## config.mk

```make
export PLATFORM = asap7
export DESIGN_NAME = regfile_wb_arbiter
export DESIGN_NICKNAME = d
export VERILOG_FILES = /design/src/rtl/rv32i_pkg.sv /design/src/rtl/rr_arb2.sv /design/src/rtl/regfile_wb_arbiter.sv
export SDC_FILE = /design/constraint.sdc
export NUM_CORES = 1
export LEC_CHECK = 0
export CAP_MARGIN = 20
export CELL_PAD_IN_SITES_DETAIL_PLACEMENT = 0
export CELL_PAD_IN_SITES_GLOBAL_PLACEMENT = 1
export CORE_ASPECT_RATIO = 0.5
export CORE_MARGIN = 1
export CORE_UTILIZATION = 40
export CORNER = BC
export DETAILED_ROUTE_END_ITERATION = 7
export DONT_BUFFER_PORTS = 1
export PLACE_DENSITY_LB_ADDON = 0.2
export SETUP_SLACK_MARGIN = 2.0
export SLEW_MARGIN = 20
export SYNTH_ARGS = -nofsm -noshare
export SYNTH_HDL_FRONTEND = slang
export SYNTH_SLANG_ARGS = --single-unit
```

## constraint.sdc

```tcl
# times in ps, capacitances in fF
create_clock -name clkin -period 150 [get_ports clkin]
set_clock_uncertainty 20 [all_clocks]
set_input_delay 7.5 -clock clkin [delete_from_list [all_inputs] [get_ports clkin]]
set_output_delay 7.5 -clock clkin [all_outputs]
set_load 0.5 [all_outputs]
```

## src/rtl/rv32i_pkg.sv

```systemverilog
// Shared RV32I constants and types for the register-file write-back path.
package rv32i_pkg;

    localparam int XLEN     = 32;
    localparam int IDX_W    = 5;
    localparam int NUM_REGS = 32;

    // Requester positions in the arbiter request/grant vectors
    localparam int REQ_ALU = 0;
    localparam int REQ_LSU = 1;

    // One write-back request as presented to the register file port
    typedef struct packed {
        logic [IDX_W-1:0] idx;
        logic [XLEN-1:0]  data;
    } wb_req_t;

endpackage : rv32i_pkg

```

## src/rtl/rr_arb2.sv

```systemverilog
// Two-way round-robin arbiter, purely combinational. The priority pointer
// flop lives in the parent so that reset and hold behaviour stay there.
module rr_arb2
    import rv32i_pkg::*;
(
    input  logic [1:0] req,
    input  logic       prio,
    output logic [1:0] gnt,
    output logic       next_prio
);

    // Grant the lone requester, or the pointed-to one on contention; the
    // pointer then moves to whichever side lost (or holds when idle).
    always_comb begin
        gnt       = 2'b00;
        next_prio = prio;
        if (req[REQ_ALU] && req[REQ_LSU]) begin
            if (prio) begin
                gnt[REQ_LSU] = 1'b1;
            end else begin
                gnt[REQ_ALU] = 1'b1;
            end
        end else begin
            gnt = req;
        end
        if (gnt[REQ_ALU]) begin
            next_prio = 1'b1;
        end else if (gnt[REQ_LSU]) begin
            next_prio = 1'b0;
        end
    end

endmodule : rr_arb2

```

## src/rtl/regfile_wb_arbiter.sv

```systemverilog
// Write-back arbiter for the RV32I register file: shares the single write
// port between the ALU result path and the LSU load-return path with
// round-robin grants, registers the winning write, and (when the macro
// WB_SCOREBOARD_EN is defined) tracks per-register outstanding writes.
module regfile_wb_arbiter #(
    parameter int XLEN  = rv32i_pkg::XLEN,
    parameter int IDX_W = rv32i_pkg::IDX_W
) (
    input  logic                         clkin,
    input  logic                         nrst_in,
    input  logic                         alu_valid_in,
    input  logic [IDX_W-1:0]             alu_idx_in,
    input  logic [XLEN-1:0]              alu_data_in,
    output logic                         alu_ready_out,
    input  logic                         lsu_valid_in,
    input  logic [IDX_W-1:0]             lsu_idx_in,
    input  logic [XLEN-1:0]              lsu_data_in,
    output logic                         lsu_ready_out,
    input  logic                         issue_valid_in,
    input  logic [IDX_W-1:0]             issue_idx_in,
    output logic                         wr_en_out,
    output logic [IDX_W-1:0]             wr_idx_out,
    output logic [XLEN-1:0]              wr_data_out,
    output logic [rv32i_pkg::NUM_REGS-1:0] busy_out
);

    import rv32i_pkg::*;

    logic [1:0]       req_p0;
    logic [1:0]       gnt_p0;
    logic             prio;
    logic             next_prio_p0;
    logic             acc_p0;
    logic [IDX_W-1:0] sel_idx_p0;
    logic [XLEN-1:0]  sel_data_p0;

    logic             wr_en_p1;
    logic [IDX_W-1:0] wr_idx_p1;
    logic [XLEN-1:0]  wr_data_p1;

    assign req_p0[REQ_ALU] = alu_valid_in;
    assign req_p0[REQ_LSU] = lsu_valid_in;

    rr_arb2 u_arb (
        .req       (req_p0),
        .prio      (prio),
        .gnt       (gnt_p0),
        .next_prio (next_prio_p0)
    );

    // Stage p0: accept and select. Readies are masked during reset so no
    // requester believes it was accepted while the pipeline is being cleared.
    always_comb begin
        alu_ready_out = nrst_in & gnt_p0[REQ_ALU];
        lsu_ready_out = nrst_in & gnt_p0[REQ_LSU];
        acc_p0        = nrst_in & (gnt_p0[REQ_ALU] | gnt_p0[REQ_LSU]);
        sel_idx_p0    = alu_idx_in;
        sel_data_p0   = alu_data_in;
        if (gnt_p0[REQ_LSU]) begin
            sel_idx_p0  = lsu_idx_in;
            sel_data_p0 = lsu_data_in;
        end
    end

    // Priority pointer: advances on every grant, holds when nobody asked
    always_ff @(posedge clkin) begin
        if (!nrst_in) begin
            prio <= 1'b0;
        end else begin
            prio <= next_prio_p0;
        end
    end

    // Stage p1: registered write port. x0 writes complete the handshake but
    // never assert the enable; idx/data hold their last value when idle.
    always_ff @(posedge clkin) begin
        if (!nrst_in) begin
            wr_en_p1   <= 1'b0;
            wr_idx_p1  <= '0;
            wr_data_p1 <= '0;
        end else begin
            wr_en_p1 <= acc_p0 && (sel_idx_p0 != '0);
            if (acc_p0) begin
                wr_idx_p1  <= sel_idx_p0;
                wr_data_p1 <= sel_data_p0;
            end
        end
    end

    assign wr_en_out   = wr_en_p1;
    assign wr_idx_out  = wr_idx_p1;
    assign wr_data_out = wr_data_p1;

`ifdef WB_SCOREBOARD_EN
    logic [NUM_REGS-1:0] busy_p1;
    logic [NUM_REGS-1:0] set_mask_p0;
    logic [NUM_REGS-1:0] clr_mask_p0;

    // Issue sets, accepted write-back clears; applying set after clear makes
    // a same-index collision keep the bit, since a newer producer is in flight.
    always_comb begin
        set_mask_p0 = '0;
        clr_mask_p0 = '0;
        if (issue_valid_in) begin
            set_mask_p0[issue_idx_in] = 1'b1;
        end
        if (acc_p0) begin
            clr_mask_p0[sel_idx_p0] = 1'b1;
        end
    end

    // Pending-write flags; x0 is never tracked
    always_ff @(posedge clkin) begin
        if (!nrst_in) begin
            busy_p1 <= '0;
        end else begin
            busy_p1 <= ((busy_p1 & ~clr_mask_p0) | set_mask_p0)
                       & ~{{(NUM_REGS-1){1'b0}}, 1'b1};
        end
    end

    assign busy_out = busy_p1;
`else
    logic unused_issue;

    assign unused_issue = ^{issue_valid_in, issue_idx_in};
    assign busy_out     = '0;
`endif

endmodule : regfile_wb_arbiter

```

---- Word-level counts from Yosys, hierarchy flattened ----
Cells that the tools add are included.
W data, S select, Z words.
word-level totals
  bits in writable memories ............... 0
  memories kept ........................... 0
  register bits after elaboration ......... 39
  bits in latches ......................... 0
  bits in read-only memories .............. 0
operators by class
  eq/ne operators ......................... 0
  reductions and logical operators ........ 4
  magnitude comparators ................... 0
  div/mod/pow operators ................... 0
  shift-type cells ........................ 0
  bitwise logic cells ..................... 4
  multiply operators ...................... 0
  add/sub/neg operators ................... 0
  mux-type cells .......................... 7
operators with widths
  operator             number
  $mux W32             1
  $mux W5              1
  $reduce_bool A5 Y1   1
  $mux W1              4
  $and A1 B1 Y1        3
  $logic_and A1 B1 Y1  2
  $mux W2              1
  $reduce_bool A2 Y1   1
  $or A1 B1 Y1         1

---- Depth between registers and ports, before layout ----
  depth after elaboration ................. 5
  depth in mapped cells ................... 5
  gate-level depth less buffers ........... 4

---- Cells and area by module ----
From an unflattened synthesis, not the netlist that was laid out.
unflattened totals
  cell total of the unflattened synthesis .. 296
  area total of the unflattened synthesis .. 33.753 µm²
by module, submodules not included
  module              times used  seq. area each (µm²)  cells an instance  area each (µm²)
  regfile_wb_arbiter  1           11.372                290                33.126
  rr_arb2             1           0.000                 6                  0.627

---- Worst setup path before layout ----
OpenSTA, ideal clock, no wires.
  path type ............................... register -> register
  start point ............................. register prio
  end point ............................... register wr_data_p1[18], in the netlist wr_data_out[18]
  cell stages (with the launch flop) ...... 6
  arrival ................................. 136.7 ps
  setup slack ............................. -21.9 ps
  library setup time ...................... 15.2 ps
  clock period less this slack ............ 171.9 ps
  path through ............................ DFFHQNx1 > NAND2x2 > BUFx2 > AND3x1 > AO21x1 > OA211x2
on the way
  cells in the longest elaborated chain, start to end .. 4
  elaborated cells on any way between the ends .. 6
  those cells by class .................... mux (4); bitwise (2)
ends and longest elaborated chain
  item                      line                      RTL
  start: declaration        regfile_wb_arbiter.sv:31  logic prio;
  start signal: assignment  regfile_wb_arbiter.sv:70  prio <= next_prio_p0;
  $mux W1                   rr_arb2.sv:18             if (prio) begin
  $mux W2 *                 rr_arb2.sv:17             if (req[REQ_ALU] && req[REQ_LSU]) begin
  $or A1 B1 Y1              regfile_wb_arbiter.sv:56  acc_p0 = nrst_in & (gnt_p0[REQ_ALU] | gnt_p0[REQ_LSU]);
  $and A1 B1 Y1             regfile_wb_arbiter.sv:56
  end signal: assignment    regfile_wb_arbiter.sv:85  wr_data_p1 <= sel_data_p0;
  end: declaration          regfile_wb_arbiter.sv:39  logic [XLEN-1:0] wr_data_p1;
Mark *: on every way between the ends. The rest lies on a longest branch, timed or not.
A chain may end at the register's enable or synchronous reset.

---- Worst setup path in the final report ----
  start point ............................. register prio
  end point ............................... register wr_data_p1[22], in the netlist wr_data_out[22]
Same word-level chain as after synthesis.

==> impl_table.tex <==
\begin{tabular}{lr}
\hline
Metric & Value \\
\hline
\multicolumn{2}{l}{\textbf{STA}} \\
Worst hold slack across all endpoints & -12.7 ps \\
Final worst-path setup slack & -25.8 ps \\
Final setup violation count & between 40 and 50 \\
RSZ-0062 raised after global routing & yes \\
Total negative slack for setup checks & -888 ps \\
Least-Margin Pin Slew & 134 ps \\
Relative slew margins & 58.0\% \\
Period utilisation layout & 117\% \\
Min Tclk post-route & $\sim$180 ps \\
Endpoints failing hold & 39 \\
Max Slew Vio Count & 0 \\
Achievable clock frequency & roughly 5700 MHz \\
\multicolumn{2}{l}{\textbf{Power}} \\
Switching power summed over all nets & 0.000285 W \\
Fraction of power consumed by sequential logic & between 40 and 50\% \\
Fraction of power consumed by the clock network & 24.4\% \\
Worst VDD drop & 8550 uV \\
Internal portion of total power & 0.000748 W \\
Leakage power figure & 29.6 nW \\
Share of total power in combinational logic & 31.8\% \\
Power density normalized to cell area & 21000 nW/um2 \\
Switching Share & 27.6\% \\
\multicolumn{2}{l}{\textbf{Setup path}} \\
Setup slack, reg-to-reg & -26 ps \\
Worst flop-to-flop path startpoint & prio \\
Critical path origin & prio \\
CP Max Fanout & 10 \\
Critical Path AT & approximately 200 ps \\
Cell at the slowest stage of the critical path & DFFHQNx1 \\
Endpoint of the most critical register-to-register path & wr\_data\_out[22] \\
Type of origin of the critical path & register \\
Setup crit end & wr\_data\_out[22] \\
CP max stage delay & around 46 ps \\
Worst Path Class, Setup & register to register \\
Critical path data required time & $\sim$170 ps \\
Length in cells of the worst reg-to-reg path & 6 \\
Cells along the critical path & NAND2x2 > BUFx6f > NAND2x2 > BUFx6f > AO21x1 > OA211x2 \\
Crit. End Element & register \\
\multicolumn{2}{l}{\textbf{Routing}} \\
Antenna Nets Post-Route & 0 \\
Violation count after the first detailed-route iteration & 85 \\
Number of iterations in the first detailed-routing pass & 3 \\
Post-route DRC violation count & 0 \\
Vias per cell & roughly 6.3 \\
Average routed wire per standard cell & 1.89 um \\
Total wire length & between 1000 and 1500 um \\
Count of vias placed by the detailed router & 3433 \\
\multicolumn{2}{l}{\textbf{Finish}} \\
Layout Cell Area excl Fill & approximately 49 um2 \\
Layout fillers & 406 \\
Fraction of layout instances using a drive strength above 1 & a little over half \\
Utilization after layout & between 60 and 70\% \\
Layout-stage area growth over the synthesis result & 50.8\% \\
Diode insertion count for antenna repair & 0 \\
Combined area of the multi-input logic cells & 15.4 um2 \\
Count of nets after finishing & 582 \\
Sequential cell area in the final layout & 11.4 um2 \\
\multicolumn{2}{l}{\textbf{Global routing}} \\
Total congestion overflow after global routing & 0 \\
M3 layer usage reported by global route & 14.6\% \\
Largest net degree at the start of global routing & 45 \\
Gr usage total & roughly 8.5\% \\
Grt peak-use layer & M2 \\
Global-route wire length before repair & 1300 um \\
M4 usage in global routing & about 5.6\% \\
Via count of the first global-routing pass & about 2.9k \\
Global-route track usage on M2 & 16.9\% \\
\multicolumn{2}{l}{\textbf{Logic synthesis}} \\
Cell types occupying the most area after synthesis & DFFHQNx1 35\%, OA211x2 13\%, BUFx2 11\% \\
Mapped cell area & 32.6 um2 \\
Cell type with the highest aggregate area in the netlist & DFFHQNx1 \\
Sequential-to-total area share from yosys stat & 34.9\% \\
Gate count of the mapped netlist & 294 \\
Number of synthesized register bits & 39 \\
Post-synthesis area per instance & 0.111 um2 \\
Leading cell types by count after synthesis & 47 x BUFx2, 39 x DFFHQNx1, 39 x INVx1 \\
Leading register cell type out of synthesis & DFFHQNx1 \\
Count of unique library cells instantiated by Yosys & 17 \\
Top cell type's share of synthesized area & a little over a third \\
Synthesis Warnings & 1 \\
Share of flip-flops with an asynchronous set or reset & 0\% \\
Count leader, synth & BUFx2 \\
\multicolumn{2}{l}{\textbf{Floorplanning}} \\
Chip Height & 8.39 um \\
Total core area & 79.1 um2 \\
Horizontal die dimension & 14.8 um \\
Area of the die & 124 um2 \\
Initial Util & 41.2\% \\
Row cnt & 23 \\
Total I/O pin count & 156 \\
\multicolumn{2}{l}{\textbf{Place}} \\
Routability Congestion & about 0.54 \\
Cell Area, Placed & 32.5 um2 \\
Count of input and output buffers & 0 \\
Setup slack at placement & -20.8 ps \\
Sum of net half-perimeters after detailed placement & 563 um \\
\multicolumn{2}{l}{\textbf{Outcome}} \\
Failing checks & hold timing, setup timing \\
Status & complete, but fails checks \\
\multicolumn{2}{l}{\textbf{Clock tree}} \\
Clock sink count & 39 \\
Number of buffers between clock root and the deepest sink & 2 \\
Level count of the clock H-tree & 2 \\
TritonCTS clock tree & built \\
Master cell of the clock root buffer & BUFx4 \\
Clock-pin slew on the worst setup and hold paths & 17 ps \\
Clk Latency, worst-skew pair & 41 ps \\
Total CTS buffers & 5 \\
\multicolumn{2}{l}{\textbf{Min path}} \\
HP Class & primary input to register \\
\multicolumn{2}{l}{\textbf{Flow run}} \\
Max-cap violations & 0 \\
\hline
\end{tabular}
layout by cell type, fill, tap and decap left out:
master and n:
OA21x2 2, OAI21x1 1, TIELOx1 32, BUFx4f 2
BUFx4 5, AO21x1 38, BUFx2 203, OR5x1 1
OR4x1 1, NOR2x2 1, NAND2x1 36, OA211x2 36
AND2x2 2, INVx1 39, DFFHQNx1 39, AND3x1 38
BUFx6f 11, BUFx3 7, NAND2x2 2, AO32x1 2
BUFx12f 1
layer usage:
metal	routed length, um	part of all wire [%]
M2	346	34
M3	443	43
M4	155	15
M5	87	8.4
M6	0	0
M7	0	0
state kept, by name, summed over array words and instances (netlist names):
name and flops:
wr_idx_out 5, wr_en_out 1, wr_data_out 32, prio 1
metrics by stage:
| step | hold slack [ps] | cells | total power, W |
|---|---|---|---|
| 2_1_floorplan | -9.88 | 325 | 0.000652 |
| 4_1_cts | -45.0 | 443 | 0.000963 |
| 5_1_grt | -14.1 | 545 | 0.00106 |
| 6_report | -12.7 | 545 | 0.00103 |
| 3_3_place_gp | -6.39 | 328 | 0.000636 |
| 3_5_place_dp | -5.89 | 328 | 0.000637 |
what timing repair did:
item	CTS	global route
setup buffers	4	2
gates cloned	2	0
hold endpoints to repair	39	39
resized for setup	11	3
hold buffers	101	101
pin swaps	21	6
endpoints found under the setup margin	40	41
critical path, delay by kind of cell (launching register included):
kind            cells  cell delay (ps)
simple gates        2               31
compound gates      2               40
buf+inv             2               36
flops               1               46
worst min-delay path by stage:
stage,from,endpoint,slack (ps),cells after the start
after floorplan,nrst_in,wr_en_out,-10,1
after global placement,nrst_in,prio,-6,1
after detailed placement,nrst_in,prio,-6,1
after CTS,lsu_valid_in,prio,-45,2
after global routing,lsu_data_in[25],wr_data_out[25],-14,4
final,lsu_data_in[13],wr_data_out[13],-13,4
final cells by class:
type | instances | area share (%)
tie cells | 32 | 2.84
inverters | 39 | 3.47
multi-input cells | 160 | 31.2
flip-flops and latches | 39 | 23.1
repair buffers | 221 | 35.0
well taps | 46 | 2.73
clock buffers | 8 | 1.66
kinds of logic after synthesis:
| kind of cell | synth area share, % |
|---|---|
| buffers and inverters | 17.9 |
| and+or+nand+nor | 22.4 |
| AOI/OAI and AO/OA | 24.8 |
| DFF | 34.9 |
| other | 0.134 |
power by group through the flow:
stage                     sequential (W)  combinational [W]  clock [W]
after floorplan                 0.000463           0.000189          0
after global placement          0.000465           0.000171          0
after detailed placement        0.000465           0.000172          0
after CTS                       0.000453           0.000255   0.000255
after global routing            0.000454           0.000343   0.000268
final                           0.000453           0.000329   0.000252
No activity file was read; power rests on OpenSTA's default activity.
